==> config.mk <==
export PLATFORM = asap7
export DESIGN_NAME = cal_req_initiator_flat
export DESIGN_NICKNAME = d
export VERILOG_FILES = /design/src/rtl/cal_pkg.sv /design/src/rtl/cal_req_initiator_if.sv /design/src/rtl/cal_req_initiator_res_fifo.sv /design/src/rtl/cal_req_initiator.sv /design/src/flat_wrapper.sv
export SDC_FILE = /design/constraint.sdc
export NUM_CORES = 1
export LEC_CHECK = 0
export ABC_AREA = 1
export BUFFER_PORTS_ARGS = -buffer_cell BUFx2_ASAP7_75t_R
export CORE_MARGIN = 0.75
export CORE_UTILIZATION = 59
export CORNER = BC
export DETAILED_ROUTE_END_ITERATION = 10
export GPL_ROUTABILITY_DRIVEN = 0
export PLACE_DENSITY_LB_ADDON = 0.1
export RECOVER_POWER = 100
export SLEW_MARGIN = 25
export SYNTH_ARGS = -nofsm -noshare
export SYNTH_HDL_FRONTEND = slang
export SYNTH_HIERARCHICAL = 1
export SYNTH_MINIMUM_KEEP_SIZE = 0
export SYNTH_SLANG_ARGS = --single-unit
==> constraint.sdc <==
# times in ps, capacitances in fF
create_clock -name clk -period 380 [get_ports clk]
set_input_delay 57 -clock clk [delete_from_list [all_inputs] [get_ports clk]]
set_output_delay 57 -clock clk [all_outputs]
set_load 2 [all_outputs]
==> src/rtl/cal_pkg.sv <==
// cal_pkg: shared types, widths and mask helpers for the calculator request initiator
package cal_pkg;
  localparam int TAG_W = 2;
  localparam int DATA_W = 32;
  localparam int CMD_W = 4;
  localparam int NTAG = 1 << TAG_W;
  typedef enum logic [CMD_W-1:0] {
    CMD_NOP = 4'd0,
    CMD_ADD = 4'd1,
    CMD_SUB = 4'd2,
    CMD_SHL = 4'd5,
    CMD_SHR = 4'd6
  } cal_cmd_e;
  typedef enum logic [1:0] {RESP_NONE, RESP_OK, RESP_ERR, RESP_TIMEOUT} cal_resp_e;
  typedef enum logic {IDLE, OP2} cal_state_e;
  typedef struct packed {
    logic [TAG_W-1:0] tag;
    logic [CMD_W-1:0] cmd;
    logic [1:0] resp;
    logic [DATA_W-1:0] data;
  } cal_result_t;
  function automatic logic [TAG_W:0] popcount(input logic [NTAG-1:0] m);
    logic [TAG_W:0] n = '0;
    for (int i = 0; i < NTAG; i++) n += (TAG_W+1)'(m[i]);
    return n;
  endfunction
  function automatic logic [TAG_W-1:0] lowest_set(input logic [NTAG-1:0] m);
    logic [TAG_W-1:0] t = '0;
    for (int i = NTAG - 1; i >= 0; i--) if (m[i]) t = TAG_W'(i);
    return t;
  endfunction
endpackage

==> src/rtl/cal_req_initiator_if.sv <==
// cal_req_initiator_if: operation, calculator request/response and result buses
interface cal_req_initiator_if;
  import cal_pkg::*;
  logic op_valid;
  logic op_ready;
  logic [CMD_W-1:0] op_cmd;
  logic [DATA_W-1:0] op_data1;
  logic [DATA_W-1:0] op_data2;
  logic [CMD_W-1:0] req_cmd;
  logic [TAG_W-1:0] req_tag;
  logic [DATA_W-1:0] req_data;
  logic [1:0] rsp_resp;
  logic [TAG_W-1:0] rsp_tag;
  logic [DATA_W-1:0] rsp_data;
  logic res_valid;
  logic res_ready;
  logic [TAG_W-1:0] res_tag;
  logic [CMD_W-1:0] res_cmd;
  logic [1:0] res_resp;
  logic [DATA_W-1:0] res_data;
  modport master (
    input op_valid, op_cmd, op_data1, op_data2, rsp_resp, rsp_tag, rsp_data, res_ready,
    output op_ready, req_cmd, req_tag, req_data, res_valid, res_tag, res_cmd, res_resp, res_data
  );
  modport slave (
    output op_valid, op_cmd, op_data1, op_data2, rsp_resp, rsp_tag, rsp_data, res_ready,
    input op_ready, req_cmd, req_tag, req_data, res_valid, res_tag, res_cmd, res_resp, res_data
  );
endinterface

==> src/rtl/cal_req_initiator_res_fifo.sv <==
// cal_res_fifo: show-ahead result FIFO; the head entry is presented while not empty
module cal_res_fifo import cal_pkg::*; #(
  parameter int DEPTH = 4
) (
  input  logic clk,
  input  logic reset,
  input  logic push,
  input  cal_result_t din,
  input  logic pop,
  output cal_result_t dout,
  output logic empty,
  output logic [$clog2(DEPTH+1)-1:0] count
);
  localparam int AW = $clog2(DEPTH);
  localparam int CW = $clog2(DEPTH + 1);
  cal_result_t mem [DEPTH];
  logic [AW-1:0] wr_ptr, rd_ptr;
  logic do_pop;
  assign empty = count == '0;
  assign do_pop = pop && !empty;
  assign dout = empty ? '0 : mem[rd_ptr];
  always_ff @(posedge clk or negedge reset)
    if (!reset) begin
      wr_ptr <= '0;
      rd_ptr <= '0;
      count <= '0;
    end else begin
      if (push) wr_ptr <= wr_ptr == AW'(DEPTH - 1) ? '0 : wr_ptr + AW'(1);
      if (do_pop) rd_ptr <= rd_ptr == AW'(DEPTH - 1) ? '0 : rd_ptr + AW'(1);
      count <= count + CW'(push) - CW'(do_pop);
    end
  always_ff @(posedge clk)
    if (push) mem[wr_ptr] <= din;
  // upstream credit accounting keeps a push from ever meeting a full buffer
  assert property (@(posedge clk) disable iff (!reset) !(push && count == CW'(DEPTH) && !pop));
endmodule

==> src/rtl/cal_req_initiator.sv <==
// cal_req_initiator: tags operations, drives two-cycle calculator requests, matches responses
module cal_req_initiator import cal_pkg::*; #(
  parameter int TIMEOUT = 100,
  parameter int RES_DEPTH = 4
) (
  input  logic clk,
  input  logic reset,
  cal_req_initiator_if.master bus,
  output logic [TAG_W:0] outstanding,
  output logic err_unexpected,
  output logic err_timeout
);
  localparam int TW = $clog2(TIMEOUT + 1);
  localparam int CW = $clog2(RES_DEPTH + 1);
  cal_state_e state, state_d;
  logic [NTAG-1:0] mask, mask_d, expired;
  logic [TW-1:0] timer [NTAG];
  logic [CMD_W-1:0] cmd_q [NTAG];
  logic [DATA_W-1:0] data2_q, req_data_d;
  logic [CMD_W-1:0] req_cmd_d;
  logic [TAG_W-1:0] req_tag_d, free_tag, exp_tag;
  logic [CW-1:0] fifo_count;
  logic accept, rsp_valid, rsp_hit, timeout_push, push, fifo_empty;
  cal_result_t push_entry, head;
  assign outstanding = popcount(mask);
  assign free_tag = lowest_set(~mask);
  // credit: every issued tag plus every buffered result must fit the result buffer
  assign bus.op_ready = reset && state == IDLE && !(&mask) && int'(outstanding) + int'(fifo_count) < RES_DEPTH;
  assign accept = bus.op_valid && bus.op_ready;
  assign rsp_valid = bus.rsp_resp != RESP_NONE;
  assign rsp_hit = rsp_valid && mask[bus.rsp_tag];
  always_comb
    for (int t = 0; t < NTAG; t++) expired[t] = mask[t] && timer[t] == TW'(TIMEOUT);
  assign exp_tag = lowest_set(expired);
  assign timeout_push = !rsp_hit && |expired;
  assign push = rsp_hit || timeout_push;
  assign push_entry = rsp_hit ? {bus.rsp_tag, cmd_q[bus.rsp_tag], bus.rsp_resp, bus.rsp_data}
                              : {exp_tag, cmd_q[exp_tag], RESP_TIMEOUT, DATA_W'(0)};
  always_comb begin
    mask_d = mask;
    if (accept) mask_d[free_tag] = 1'b1;
    if (rsp_hit) mask_d[bus.rsp_tag] = 1'b0;
    if (timeout_push) mask_d[exp_tag] = 1'b0;
  end
  always_ff @(posedge clk or negedge reset)
    if (!reset) state <= IDLE;
    else state <= state_d;
  always_comb state_d = (state == IDLE && accept) ? OP2 : IDLE;
  always_comb begin
    req_cmd_d = accept ? bus.op_cmd : '0;
    req_tag_d = accept ? free_tag : '0;
    req_data_d = state == OP2 ? data2_q : accept ? bus.op_data1 : '0;
  end
  always_ff @(posedge clk or negedge reset)
    if (!reset) begin
      bus.req_cmd <= '0;
      bus.req_tag <= '0;
      bus.req_data <= '0;
    end else begin
      bus.req_cmd <= req_cmd_d;
      bus.req_tag <= req_tag_d;
      bus.req_data <= req_data_d;
    end
  always_ff @(posedge clk or negedge reset)
    if (!reset) begin
      mask <= '0;
      data2_q <= '0;
      err_unexpected <= 1'b0;
      err_timeout <= 1'b0;
      for (int t = 0; t < NTAG; t++) begin
        timer[t] <= '0;
        cmd_q[t] <= '0;
      end
    end else begin
      mask <= mask_d;
      err_unexpected <= rsp_valid && !mask[bus.rsp_tag];
      err_timeout <= timeout_push;
      for (int t = 0; t < NTAG; t++)
        timer[t] <= (mask[t] && mask_d[t]) ? timer[t] + TW'(timer[t] != TW'(TIMEOUT)) : '0;
      if (accept) begin
        cmd_q[free_tag] <= bus.op_cmd;
        data2_q <= bus.op_data2;
      end
    end
  cal_res_fifo #(.DEPTH(RES_DEPTH)) u_fifo (
    .clk(clk),
    .reset(reset),
    .push(push),
    .din(push_entry),
    .pop(bus.res_valid && bus.res_ready),
    .dout(head),
    .empty(fifo_empty),
    .count(fifo_count)
  );
  assign bus.res_valid = !fifo_empty;
  assign {bus.res_tag, bus.res_cmd, bus.res_resp, bus.res_data} = head;
endmodule

==> src/flat_wrapper.sv <==
// flat-port wrapper written by rule: the top's interface ports become plain ports
module cal_req_initiator_flat import cal_pkg::*;
#(
  parameter int TIMEOUT = 100,
  parameter int RES_DEPTH = 4
)
  (clk, reset, outstanding, err_unexpected, err_timeout, bus_op_valid, bus_op_cmd, bus_op_data1, bus_op_data2, bus_rsp_resp, bus_rsp_tag, bus_rsp_data, bus_res_ready, bus_op_ready, bus_req_cmd, bus_req_tag, bus_req_data, bus_res_valid, bus_res_tag, bus_res_cmd, bus_res_resp, bus_res_data);
  cal_req_initiator_if bus_i ();
  input  logic clk;
  input  logic reset;
  output logic [TAG_W:0] outstanding;
  output logic err_unexpected;
  output logic err_timeout;
  input wire logic [$bits(bus_i.op_valid)-1:0] bus_op_valid;
  input wire logic [$bits(bus_i.op_cmd)-1:0] bus_op_cmd;
  input wire logic [$bits(bus_i.op_data1)-1:0] bus_op_data1;
  input wire logic [$bits(bus_i.op_data2)-1:0] bus_op_data2;
  input wire logic [$bits(bus_i.rsp_resp)-1:0] bus_rsp_resp;
  input wire logic [$bits(bus_i.rsp_tag)-1:0] bus_rsp_tag;
  input wire logic [$bits(bus_i.rsp_data)-1:0] bus_rsp_data;
  input wire logic [$bits(bus_i.res_ready)-1:0] bus_res_ready;
  output wire logic [$bits(bus_i.op_ready)-1:0] bus_op_ready;
  output wire logic [$bits(bus_i.req_cmd)-1:0] bus_req_cmd;
  output wire logic [$bits(bus_i.req_tag)-1:0] bus_req_tag;
  output wire logic [$bits(bus_i.req_data)-1:0] bus_req_data;
  output wire logic [$bits(bus_i.res_valid)-1:0] bus_res_valid;
  output wire logic [$bits(bus_i.res_tag)-1:0] bus_res_tag;
  output wire logic [$bits(bus_i.res_cmd)-1:0] bus_res_cmd;
  output wire logic [$bits(bus_i.res_resp)-1:0] bus_res_resp;
  output wire logic [$bits(bus_i.res_data)-1:0] bus_res_data;
  assign bus_i.op_valid = bus_op_valid;
  assign bus_i.op_cmd = bus_op_cmd;
  assign bus_i.op_data1 = bus_op_data1;
  assign bus_i.op_data2 = bus_op_data2;
  assign bus_i.rsp_resp = bus_rsp_resp;
  assign bus_i.rsp_tag = bus_rsp_tag;
  assign bus_i.rsp_data = bus_rsp_data;
  assign bus_i.res_ready = bus_res_ready;
  assign bus_op_ready = bus_i.op_ready;
  assign bus_req_cmd = bus_i.req_cmd;
  assign bus_req_tag = bus_i.req_tag;
  assign bus_req_data = bus_i.req_data;
  assign bus_res_valid = bus_i.res_valid;
  assign bus_res_tag = bus_i.res_tag;
  assign bus_res_cmd = bus_i.res_cmd;
  assign bus_res_resp = bus_i.res_resp;
  assign bus_res_data = bus_i.res_data;
  cal_req_initiator #(.TIMEOUT(TIMEOUT), .RES_DEPTH(RES_DEPTH)) u_core (.clk(clk), .reset(reset), .bus(bus_i), .outstanding(outstanding), .err_unexpected(err_unexpected), .err_timeout(err_timeout));
endmodule
==> out/summary.md, run 1 <==
193 I/O pins were placed. In the synthesized netlist the dominant register cell turns out to be DFFHQNx1_ASAP7_75t_R. Counting cells, the worst reg-to-reg path comes to 11.

Global routing used 3.08% of the available M4 tracks. Setup repair after global routing left no endpoint under its margin. The y dimension of the die works out to 20.7 µm. The path with the worst hold slack has its endpoint at u_core/cmd_q[8]. The checks that failed: setup timing.

The run gives 25.9% as the M2 track demand over resource in global routing. Of the cells placed in the final design, the portion with a size suffix greater than 1 is 30.5%. The post-route minimum period is 393 ps, and the final instance count without filler cells is 2113. The number of core rows is 70, and the yosys synthesis warning count is 34.

The critical path in this run is classified as reg2out. The count of nets left with antenna violations once routing finished came out at 0. The number of placed cells counting well taps came out at 1988.

After synthesis, the share of flip-flops with an asynchronous set or reset is 44.4%. Total global-route track usage: 11.4%. The starting DRC count in detailed routing was 333; the synthesis-to-layout area growth was 13.5%. For the pin with the worst max-slew slack, the measured transition is 276 ps. For the number of inserted diodes, the log shows 0. Once placement finished, the instance area stood at 235 µm².

The startpoint identified for the worst register-to-register timing path is u_core/mask[0]. The remaining global-route overflow was 0; the amount of wire on M3 after detailed routing was 2060 µm. Input and output buffers added on the ports amount to 192. The highest ir drop seen on vdd was 8.28 mV. Data on the critical path is required at its endpoint by 323 ps.

The library cells used most frequently in the layout, excluding fill and tap cells, are NAND2x1_ASAP7_75t_R, BUFx2_ASAP7_75t_R, INVx1_ASAP7_75t_R. The source-to-sink clock delay at the later pin of the worst-skew pair is 73 ps. The largest individual stage delay along the critical path comes from the cell BUFx5_ASAP7_75t_R. The tools report the utilization after layout as 68.2%. In the synthesized netlist, the number of instances is 1604.

The global routing stage identified its most utilized layer as M2. The run gives 0 as the number of maximum-capacitance constraint violations. Number of CTS-inserted buffers: 35. The tools report the total via count in the routed design as 14200. The initial cell density of the core is 60.1%, and the number of buffers inserted by post-CTS setup repair is 0.

The first global-routing pass estimated 6560 µm of wire. The floorplan step defined a die boundary enclosing 429 µm². The tools report the via count of the first global-routing pass as 13900. The flow ran to the end, but the final reports show violations. The commonest non-fill, non-tap cell in the layout was NAND2x1_ASAP7_75t_R.

The routed length per placed instance is 1.90 µm. The sink count of the clock tree was 288. The total area inside the core boundary comes to 362 µm². Summed over all layers, the routed wires come to 4020 µm. The clock transition at the registers of the reported paths was 13 ps. Setup violations remaining at the end of the flow were counted as 16. The sum of M4 wire segment lengths after detailed routing is 347 µm. The end of the worst register-to-register path is u_core/u_fifo/mem[2][21]. For the fill cell instance count of the final layout, the log shows 1882. For the worst clock skew, the log shows 5.57 ps. Root cell of the clock tree: BUFx4_ASAP7_75t_R. Counting distinct cell types in the post-synthesis netlist gives 39. The final design area excluding fillers is 247 µm², and the chip width is 20.7 µm. The run gives 34.4 ps as the worst slack after detailed placement. The category of the worst setup path capture point was a primary output. The per-instance average area after synthesis came out at 0.136 µm². Counting instances, the worst hold path has a depth of 3.

Timing would allow up to 2550 MHz. The delay of the slowest cell on the worst path was 70 ps. The number of buffers on the longest clock path is 3, and the relative slew slack is 13.8%. Summed instance area of the synthesized netlist: 218 µm². The wire length on M2 came out at 1490 µm.

The largest net degree at the start of global routing is 129. The data arrival time of the critical path was 336 ps; the final layout net count was 2061. The post-detailed-route via-to-cell ratio came out at 6.74.

The synthesized design contains 288 register bits. The number of hold violations in the final report was 0; the biggest fanout along the worst timing path was 122. Walking the worst path, the cells encountered are BUFx5 -> NOR2x1 -> OAI21x1 -> AOI21x1 -> BUFx2.

The run gives -12.7 ps as the worst path setup slack after routing. Minimum setup slack among reg-to-reg paths: 15 ps. For this design the ratio of total power to cell area is 24300 nW/µm². In this run the number of H-tree levels came out at 2.

For the number of max-slew violations in the final report, the log shows 0. The class of the worst hold path was in2reg. Before antenna repair, the detailed router went through 4 iterations. For the leakage power, the log shows 135 nW. The post-detailed-placement half-perimeter wirelength is 2690 µm, and the final cycle utilization of the critical path is 103%.

After detailed routing, the number of remaining DRC violations is 0. After synthesis, flip-flops and latches occupy 43.7% of the total area. The tools report the critical hold path startpoint as bus_op_cmd[0]. TritonCTS built the clock tree.

STA classifies the critical path startpoint as a flop. Global routing consumed, on the M3 layer, 24.1% of the routing resources.
how the worst max path moves through the flow:
stage / endpoint / slack (ps) / startpoint / cells after the start
after detailed placement: u_core/u_fifo/mem[3][36] / 34 / bus_rsp_tag[0] / 12
after global placement: u_core/u_fifo/mem[3][35] / 40 / bus_rsp_tag[0] / 12
after floorplan: u_core/u_fifo/mem[3][0] / 93 / bus_rsp_tag[1] / 12
after CTS: bus_op_ready / 14 / u_core/mask[1] / 7
after global routing: u_core/u_fifo/mem[2][30] / 2 / u_core/mask[0] / 11
final: bus_res_data[30] / -13 / u_core/u_fifo/rd_ptr[0] / 5
kinds of logic (layout without fill, tap and decap cells):
| group | count (synthesis) | in the layout | share of synthesized area [%] |
|---|---|---|---|
| XOR/XNOR | 23 | 23 | 1.69 |
| AO/OA/AOI/OAI | 417 | 417 | 21.0 |
| other | 2 | 128 | 0.0402 |
| buffers and inverters | 301 | 544 | 8.48 |
| flip-flops | 288 | 288 | 43.7 |
| adder cells (fa/ha/maj) | 2 | 2 | 0.187 |
| AND/OR/NAND/NOR | 571 | 571 | 24.9 |
power breakdown:
part	switching [mW]	leakage (nW)	internal [mW]
sequential	0.344	38.3	1.88
clock	0.409	7.00	0.536
combinational	1.56	90.1	1.27
sequential cells by signal (all words and copies together), names as in the netlist, 3 cells and up:
name / flops
u_core/u_fifo/mem: 160
u_core/bus.req_cmd: 4
u_core/data2_q: 32
u_core/u_fifo/count: 3
u_core/mask: 4
u_core/timer: 28
u_core/cmd_q: 16
u_core/bus.req_data: 32
worst max-delay path, delay by kind of cell (launching register included):
kind	cells	cell delay (ps)
buffers and inverters	2	88
AND/OR/NAND/NOR	1	35
AO/OA/AOI/OAI	2	30
flip-flops	1	46
what timing repair did:
action | CTS | global route
hold endpoints to repair | 64 | 5
setup endpoints to repair | 0 | 9
gates resized for setup | 0 | 1
hold buffers | 64 | 1
synth_stat cells, types with 2 or more instances:
cell,number,area [µm²]
AND2x2_ASAP7_75t_R,74,6.47
AND3x1_ASAP7_75t_R,2,0.175
AND4x1_ASAP7_75t_R,2,0.204
AO21x1_ASAP7_75t_R,43,3.76
AO32x1_ASAP7_75t_R,36,4.20
AOI21x1_ASAP7_75t_R,63,7.35
BUFx12f_ASAP7_75t_R,5,1.31
BUFx2_ASAP7_75t_R,57,4.16
BUFx3_ASAP7_75t_R,25,2.19
BUFx4f_ASAP7_75t_R,3,0.350
BUFx6f_ASAP7_75t_R,10,1.46
DFFASRHQNx1_ASAP7_75t_R,128,48.5
DFFHQNx1_ASAP7_75t_R,160,46.7
FAx1_ASAP7_75t_R,2,0.408
INVx1_ASAP7_75t_R,193,8.44
INVx2_ASAP7_75t_R,4,0.233
INVx3_ASAP7_75t_R,2,0.146
INVx4_ASAP7_75t_R,2,0.175
NAND2x1_ASAP7_75t_R,290,25.4
NAND2x2_ASAP7_75t_R,18,2.62
NAND3x1_ASAP7_75t_R,10,1.60
NAND3x2_ASAP7_75t_R,2,0.583
NOR2x1_ASAP7_75t_R,130,11.4
NOR2x2_ASAP7_75t_R,7,1.02
NOR3x1_ASAP7_75t_R,21,3.37
OA211x2_ASAP7_75t_R,2,0.233
OA21x2_ASAP7_75t_R,127,13.0
OAI21x1_ASAP7_75t_R,144,16.8
OR2x2_ASAP7_75t_R,7,0.612
OR4x1_ASAP7_75t_R,4,0.408
TIEHIx1_ASAP7_75t_R,2,0.0875
XNOR2x2_ASAP7_75t_R,9,1.44
XOR2x2_ASAP7_75t_R,14,2.25
metal layers:
| layer | share of wire [%] | vias up |
|---|---|---|
| M4 | 8.6 | 167 |
| M1 | - | 5636 |
| M3 | 51 | 737 |
| M2 | 37 | 7703 |
| M7 | 0 | - |
| M5 | 3.1 | 0 |
| M6 | 0 | 0 |
stage by stage:
stage                     power [mW]  hold WS [ps]  setup TNS (ps)
final                           6.01          5.99           -70.0
after global routing            6.21         0.869               0
after CTS                       6.04          2.12               0
after detailed placement        5.09          35.4               0
after global placement          5.06          35.1               0
after floorplan                 4.66          34.4               0
layout make-up:
| class | instances | area [µm²] | share of cell area [%] |
|---|---|---|---|
| clock buffer | 55 | 8.18 | 3.31 |
| clock inverter | 4 | 0.233 | 0.0944 |
| inverter | 201 | 8.97 | 3.63 |
| multi-input combinational | 1013 | 103 | 41.9 |
| sequential | 288 | 95.2 | 38.5 |
| tap | 140 | 4.08 | 1.65 |
| tie | 128 | 5.60 | 2.27 |
| timing repair buffer | 284 | 21.3 | 8.64 |
(Power assumes the default switching activity.)
==> run 2: changes to the inputs <==
--- a/config.mk
+++ b/config.mk
@@ -14,6 +14,7 @@
 export GPL_ROUTABILITY_DRIVEN = 0
 export PLACE_DENSITY_LB_ADDON = 0.1
 export RECOVER_POWER = 100
+export SETUP_SLACK_MARGIN = 10.0
 export SLEW_MARGIN = 25
 export SYNTH_ARGS = -nofsm -noshare
 export SYNTH_HDL_FRONTEND = slang
==> constraint.sdc (replaced) <==
# times in ps, capacitances in fF
create_clock -name clk -period 380 [get_ports clk]
set_input_delay 38 -clock clk [delete_from_list [all_inputs] [get_ports clk]]
set_output_delay 38 -clock clk [all_outputs]
set_load 2 [all_outputs]
==> out/summary.md, run 2 (synthesis gave the netlist of run 1 again) <==
Number of inserted diodes: 0 (unchanged). The min-delay analysis places its worst path in the category in2reg. In this run the most used layer during global routing was M2. The chip width was 20.7 µm (unchanged).

The largest net degree at the start of global routing is 129 (unchanged). The count of TritonRoute iterations in the first routing pass is 4 (unchanged). TritonCTS built the clock tree. Kind of start point of the critical path: a flop. Register bank with the most flops: u_core/u_fifo/mem. The logs give 2233 (+5.7%) for the final instance count without filler cells and 193 (unchanged) for the I/O pin count. The actual slew at the worst max-slew pin works out to 275 ps (-0.241 ps). The worst setup path is captured at a primary output. Total of endpoints with negative setup slack in the final report: 0 (-16). The starting DRC count in detailed routing was 250 (-25%); the number of maximum-capacitance constraint violations was 0 (unchanged).

For the post-detailed-placement half-perimeter wirelength, the log shows 2600 µm (-3.4%). The final design area excluding fillers was 256 µm² (+3.6%); the ratio of total power to cell area was 23900 nW/µm² (-1.6%). The tools report the DRC violation count after routing as 0 (unchanged). The number of flip-flops under the largest register name is 160 (unchanged), and the clock transition at the registers of the reported paths is 11 ps (-2 ps). Sum of M4 wire segment lengths after detailed routing: 375 µm (+8.1%).

The total via count in the routed design is 15000 (+5.2%). Number of CTS-inserted buffers: 35 (unchanged). The total global-route track usage was 11.9% (+0.51 points).

The highest ir drop seen on vdd was 7.03 mV (-15%); the amount of wire on M3 after detailed routing was 2230 µm (+8.3%). The tools report the global-route wire length before repair as 6830 µm (+4.1%). The run gives 60.1% (unchanged) as the initial cell density of the core. The tree is rooted in a BUFx4_ASAP7_75t_R.

The biggest fanout along the worst timing path was 122 (unchanged). The post-detailed-route via-to-cell ratio was 6.71 (-0.48%). The leakage power is 140 nW (+3.5%), and the worst clock skew is 5.52 ps (-0.0505 ps).

The share of cells above drive strength 1 works out to 34.7% (+4.2 points). The number of hold violations in the final report is 0 (unchanged), and the H-tree depth is 2 (unchanged). The global routing usage on M3 is 25.6% (+1.6 points).

Routed length per placed instance: 1.92 µm (+0.77%). The run gives 70 (unchanged) as the number of core rows. In the final layout, the registers with the most flip-flops are u_core/u_fifo/mem (160), u_core/bus.req_data (32), u_core/data2_q (32).

The standard cell area after detailed placement was 234 µm² (-0.20%). The remaining global-route overflow was 0 (unchanged). The run gives 27.3% (+1.4 points) as the M2 track demand over resource in global routing.

The peak clock frequency supported by timing is 2700 MHz (+5.8%), and the number of buffer cells added on primary ports is 192 (unchanged). The critical path in this run is classified as reg2out. The logs give 6.12 mW (+1.9%) for the total power and 71 ps (-2 ps) for the source-to-sink clock delay at the later pin of the worst-skew pair. The sink count of the clock tree is 288 (unchanged). Commonest non-fill, non-tap cell in the layout: BUFx2_ASAP7_75t_R. Setup repair after global routing left no endpoint under its margin. The critical path data required time was 342 ps (+19 ps). The final cycle utilization of the critical path is 97.6% (-5.7 points). The number of max-slew violations in the final report was 0 (unchanged); the final layout net count was 2178 (+5.7%). The M4 global-route usage is 2.72% (-0.35 points).

The tools report the setup TNS after final layout as 0 ps (+70.0 ps). The via count of the first global-routing pass is 14200 (+2.1%). The run gives 4280 µm (+6.5%) as the wire length after detailed routing. For the residual antenna-violating net count after detailed routing, the log shows 0 (unchanged). Utilization after layout: 70.6% (+2.4 points). The tools report the relative slew slack as 13.9% (+0.076 points). The flow ran to the end, and the final reports show no timing, DRC or antenna violations. The core area is 362 µm² (unchanged), and the synthesis-to-layout area growth is 17.5%. The post-route minimum period was 371 ps (-21.6 ps). The run gives 1550 µm (+4.4%) as the wire length on M2. The library cells used most frequently in the layout, excluding fill and tap cells, are BUFx2_ASAP7_75t_R, NAND2x1_ASAP7_75t_R, INVx1_ASAP7_75t_R. Overall die area: 429 µm² (unchanged).

The number of placed cells counting well taps is 1984 (-0.20%). The y dimension of the die came out at 20.7 µm (unchanged). Data arrival time of the critical path: 333 ps (-3 ps). The number of buffers on the longest clock path is 3 (unchanged).
run 2: cell count changes in the layout (fill, tap and decap cells not counted), moves of 2 or more:
cell	before	now
BUFx6f_ASAP7_75t_R	7	2
BUFx2_ASAP7_75t_R	280	401
INVx3_ASAP7_75t_R	4	2
BUFx8_ASAP7_75t_R	32	35
INVx1_ASAP7_75t_R	197	194
BUFx3_ASAP7_75t_R	6	9
BUFx4_ASAP7_75t_R	7	9
run 2: metrics by stage:
stage	worst slack, ps	hold slack, ps
finish	8.95	3.77
global route	8.73	0.206
detailed placement	48.3	35.3
floorplan	99.0	21.1
global placement	52.2	35.1
CTS	19.8	0.437
run 2: power by group:
group          switching [mW]  leakage (nW)  internal (mW)
Combinational            1.58          94.4           1.33
Clock                   0.408          7.38          0.572
Sequential              0.350          38.3           1.88
Total                    2.34           140           3.79
run 2: what timing repair did:
item | in CTS | in global routing
endpoints found under the hold margin | 216 | 21
resized for setup | 1 | 0
setup endpoints to repair | 1 | 1
pin swaps | 1 | 0
setup buffers | 1 | 2
hold buffers | 177 | 6
run 2: metal layers:
layer / vias up / part of all wire (%)
M1: 5873 / -
M2: 8073 / 36
M3: 868 / 52
M4: 166 / 8.8
M7: - / 0
M5: 0 / 2.8
M6: 0 / 0
run 2: cell type report:
| cell class | count | area [µm²] |
|---|---|---|
| fill | 1857 | 106 |
| multi-input combinational | 1013 | 104 |
| sequential | 288 | 95.2 |
| timing repair buffer | 401 | 29.5 |
| inverter | 201 | 8.98 |
| clock buffer | 62 | 8.89 |
| tie | 128 | 5.60 |
| tap | 140 | 4.08 |
run 2: path summary, 6_finish.rpt:
check                                         startpoint                        to  slack (ps)  cells after the start
worst max-delay path             u_core/u_fifo/rd_ptr[0]           bus_res_data[4]           9                      5
worst min-delay path                       bus_res_ready   u_core/u_fifo/rd_ptr[1]           4                      4
worst max register to register            u_core/mask[1]   u_core/u_fifo/mem[0][9]          23                     11
worst min register to register  u_core/u_fifo/mem[1][19]  u_core/u_fifo/mem[1][19]          35                      1
max in group asynchronous                          reset   u_core/bus.req_data[16]         145                      6
min in group asynchronous                          reset           u_core/cmd_q[6]          50                      5
run 2: critical path, cell delays in order, from the launching register on:
cell and delay [ps]:
DFFASRHQNx1_ASAP7_75t_R 48, BUFx6f_ASAP7_75t_R 49, NOR2x1_ASAP7_75t_R 35, OAI21x1_ASAP7_75t_R 19, AOI21x1_ASAP7_75t_R 14, BUFx2_ASAP7_75t_R 23
==> run 3: changes to the inputs <==
--- a/config.mk
+++ b/config.mk
@@ -8,7 +8,7 @@
 export ABC_AREA = 1
 export BUFFER_PORTS_ARGS = -buffer_cell BUFx2_ASAP7_75t_R
 export CORE_MARGIN = 0.75
-export CORE_UTILIZATION = 59
+export CORE_UTILIZATION = 54
 export CORNER = BC
 export DETAILED_ROUTE_END_ITERATION = 10
 export GPL_ROUTABILITY_DRIVEN = 0
==> constraint.sdc (replaced) <==
# times in ps, capacitances in fF
create_clock -name clk -period 315 [get_ports clk]
set_input_delay 31.5 -clock clk [delete_from_list [all_inputs] [get_ports clk]]
set_output_delay 31.5 -clock clk [all_outputs]
set_load 2 [all_outputs]
==> out/summary.md, run 3 (synthesis gave the netlist of run 1 again) <==
The run finished, with violations left. The checks that failed: capacitance limit, slew limit. The initial cell density of the core is 54.4% (-5.7 points), and the DRC violation count after routing is 0 (unchanged).

The path class of the tightest hold or removal check is in2reg. The highest ir drop seen on vdd was 9.30 mV (+32%); the largest net degree at the start of global routing was 123 (-4.7%). The data arrival time of the critical path came out at 360 ps (+27 ps). The post-detailed-placement half-perimeter wirelength is 2730 µm (+5.1%), and the relative slew slack is -16.9% (-31 points). The category of the worst setup path capture point was a flop.

Leakage power: 148 nW (+5.4%). The commonest non-fill, non-tap cell in the layout was BUFx2_ASAP7_75t_R. For the sequential power share, the log shows 35.6% (-0.9 points). The critical path starts at u_core/mask[1]. Minimum setup slack among reg-to-reg paths: 13 ps (-10 ps). Counting flops per register, the top entry is u_core/u_fifo/mem.

The core area came out at 400 µm² (+10%). The worst setup path is of the reg2reg kind. The total buffers and inverters traversed by the critical path is 4 (+2). The kind of start point of the critical path is a flop. The total global-route track usage was 12.0% (+0.11 points).

The highest-delay cell along the critical path is DFFASRHQNx1_ASAP7_75t_R. The wire length on M2 is 1620 µm (+4.4%), and the clock transition at the registers of the reported paths is 11 ps (about the same). The tools report the remaining global-route overflow as 0 (unchanged).

The tools report the start of the worst register-to-register path as u_core/mask[1]. The tools report the power dissipated by switching net loads as 2.90 mW (+24%). For hold timing, the worst endpoint is u_core/u_fifo/mem[3][11]. The cell that appears most often on the critical path is BUFx2_ASAP7_75t_R. The run gives 48.9% (+1.4 points) as the part of the power in combinational logic.

The cell-internal power was 4.65 mW (+23%). The tools report the sum of M4 wire segment lengths after detailed routing as 429 µm (+14%). The H-tree depth was 2 (unchanged).

The tools report the number of max-slew violations in the final report as 100 (+100). The logs give 0 ps (unchanged) for the setup TNS after final layout and 15500 (+3.5%) for the total via count in the routed design. Walking the worst path, the cells encountered are FAx1 -> BUFx2 -> NAND2x2 -> XNOR2x2 -> NAND2x2 -> BUFx2 -> NAND3x1 -> BUFx4f -> AND2x2 -> AO21x1 -> BUFx2.

Compared with the post-synthesis result, the final layout area differs by 21.7%. The ratio of total power to cell area came out at 28500 nW/µm² (+19%). Post-route minimum period: 302 ps. The number of inserted diodes was 0 (unchanged). The number of buffer cells added on primary ports is 192 (unchanged), and the fraction of power consumed by the clock network is 15.4% (-0.6 points).

The logs give 0 (unchanged) for the residual antenna-violating net count after detailed routing and 2290 (+5.1%) for the final layout net count. The worst clock skew is 5.09 ps (-0.425 ps). The actual slew at the worst max-slew pin was 374 ps (+98.7 ps). The overall die area was 466 µm² (+8.6%); the peak clock frequency supported by timing was 3310 MHz. The tools report the end of the worst register-to-register path as u_core/data2_q[2]. The number of maximum-capacitance constraint violations was 1 (+1); the delay of the slowest cell on the worst path was 50 ps (about the same). The number of buffers on the longest clock path came out at 3 (unchanged). In this run the most critical hold path is launched from bus_rsp_data[11]. The sink count of the clock tree was 288 (unchanged). TritonCTS built the clock tree. The tools report the via count of the first global-routing pass as 14900 (+4.7%). On the critical path the largest part of the delay comes from buffers and inverters. Routed length per placed instance: 1.94 µm (+1.1%). The number of core rows was 74 (+5.7%); the wire length after detailed routing was 4560 µm (+6.4%). The tools report the starting DRC count in detailed routing as 417 (+67%). The instance count along the most critical hold path is 5 (+1), and the total of endpoints with negative setup slack in the final report is 0 (unchanged).

For the I/O pin count, the log shows 193 (unchanged). The root buffer cell chosen for the clock tree is BUFx4_ASAP7_75t_R. The y dimension of the die is 21.6 µm (+4.2%).

The library cells used most frequently in the layout, excluding fill and tap cells, are BUFx2_ASAP7_75t_R, NAND2x1_ASAP7_75t_R, INVx1_ASAP7_75t_R. The run gives 4 (unchanged) as the count of TritonRoute iterations in the first routing pass. In the final layout, the registers with the most flip-flops are u_core/u_fifo/mem (160), u_core/bus.req_data (32), u_core/data2_q (32). The worst path uses 95.9% of the clock period. Post-detailed-route via-to-cell ratio: 6.60 (-1.7%). The net switching share of the total power was 38.4% (+0.23 points); the hold slack was 4.67 ps (+0.908 ps).

The chip width was 21.6 µm (+4.2%); the number of hold violations in the final report was 0 (unchanged). The count of cells along the worst register-to-register path works out to 11 (unchanged). The source-to-sink clock delay at the later pin of the worst-skew pair is 73 ps (+2 ps), and the amount of wire on M3 after detailed routing is 2360 µm (+5.6%). The share of cells above drive strength 1 is 38.0% (+3.4 points).

The number of flip-flops under the largest register name is 160 (unchanged), and the global-route wire length before repair is 7280 µm (+6.6%). The critical path data required time came out at 372 ps (+30 ps). The run gives 36 (+2.9%) as the number of CTS-inserted buffers.

Setup repair after global routing could not meet its margin everywhere. The biggest fanout along the worst timing path works out to 34 (-72%).
==> run 3: power by group through the flow <==
stage                     clock (mW)  combinational, mW  sequential, mW
after CTS                       1.17               3.70            2.69
after detailed placement           0               3.45            2.73
after floorplan                    0               2.94            2.68
final                           1.16               3.70            2.69
after global routing            1.22               3.87            2.72
after global placement             0               3.43            2.72
==> run 3: how the worst max path moves through the flow <==
stage,endpoint,slack [ps],cells after the start
CTS,bus_op_ready,9,7
global route,bus_op_ready,5,7
detailed placement,u_core/u_fifo/mem[3][24],9,12
finish,u_core/data2_q[2],13,11
global placement,u_core/u_fifo/mem[3][28],13,12
floorplan,u_core/u_fifo/mem[3][0],34,13
==> run 3: area by class of cell <==
class	instances	area [µm²]
tie	128	5.60
tap	148	4.32
fill	2058	135
clock buffer	61	8.60
multi-input combinational	1014	104
inverter	201	8.98
timing repair buffer	511	38.6
sequential	288	95.2
==> run 3: worst register-to-register path, stage by stage (launching register included) <==
cell and delay [ps]:
DFFASRHQNx1_ASAP7_75t_R 50, FAx1_ASAP7_75t_R 42, BUFx2_ASAP7_75t_R 22, NAND2x2_ASAP7_75t_R 8, XNOR2x2_ASAP7_75t_R 25, NAND2x2_ASAP7_75t_R 8
BUFx2_ASAP7_75t_R 19, NAND3x1_ASAP7_75t_R 21, BUFx4f_ASAP7_75t_R 35, AND2x2_ASAP7_75t_R 30, AO21x1_ASAP7_75t_R 14, BUFx2_ASAP7_75t_R 14
==> run 3: metrics by stage <==
stage	area [µm²]	power, mW	setup slack [ps]	std cells	util, %
after floorplan	223	5.62	34.0	1730	-
after global placement	236	6.15	13.1	2006	59.1
after detailed placement	236	6.18	8.55	2006	59.1
final	265	7.55	12.8	2351	66.2
after global routing	265	7.82	4.60	2351	66.2
after CTS	266	7.56	8.76	2346	66.4
==> run 3: routing by layer <==
metal / track usage, % / share of wire [%]
M3: 26.1 / 52
M4: 3.21 / 9.4
M5: 2.97 / 3.3
M7: 0 / 0
M6: 0 / 0
M2: 26.4 / 36
==> run 3: repair_timing <==
item                                    CTS  global route
gates resized for setup                   7             7
endpoints found under the setup margin   41            89
hold buffers                            272             3
setup buffers                             6             2
hold endpoints to repair                253             4
pin swaps                                 4             4
cloned                                    1             0
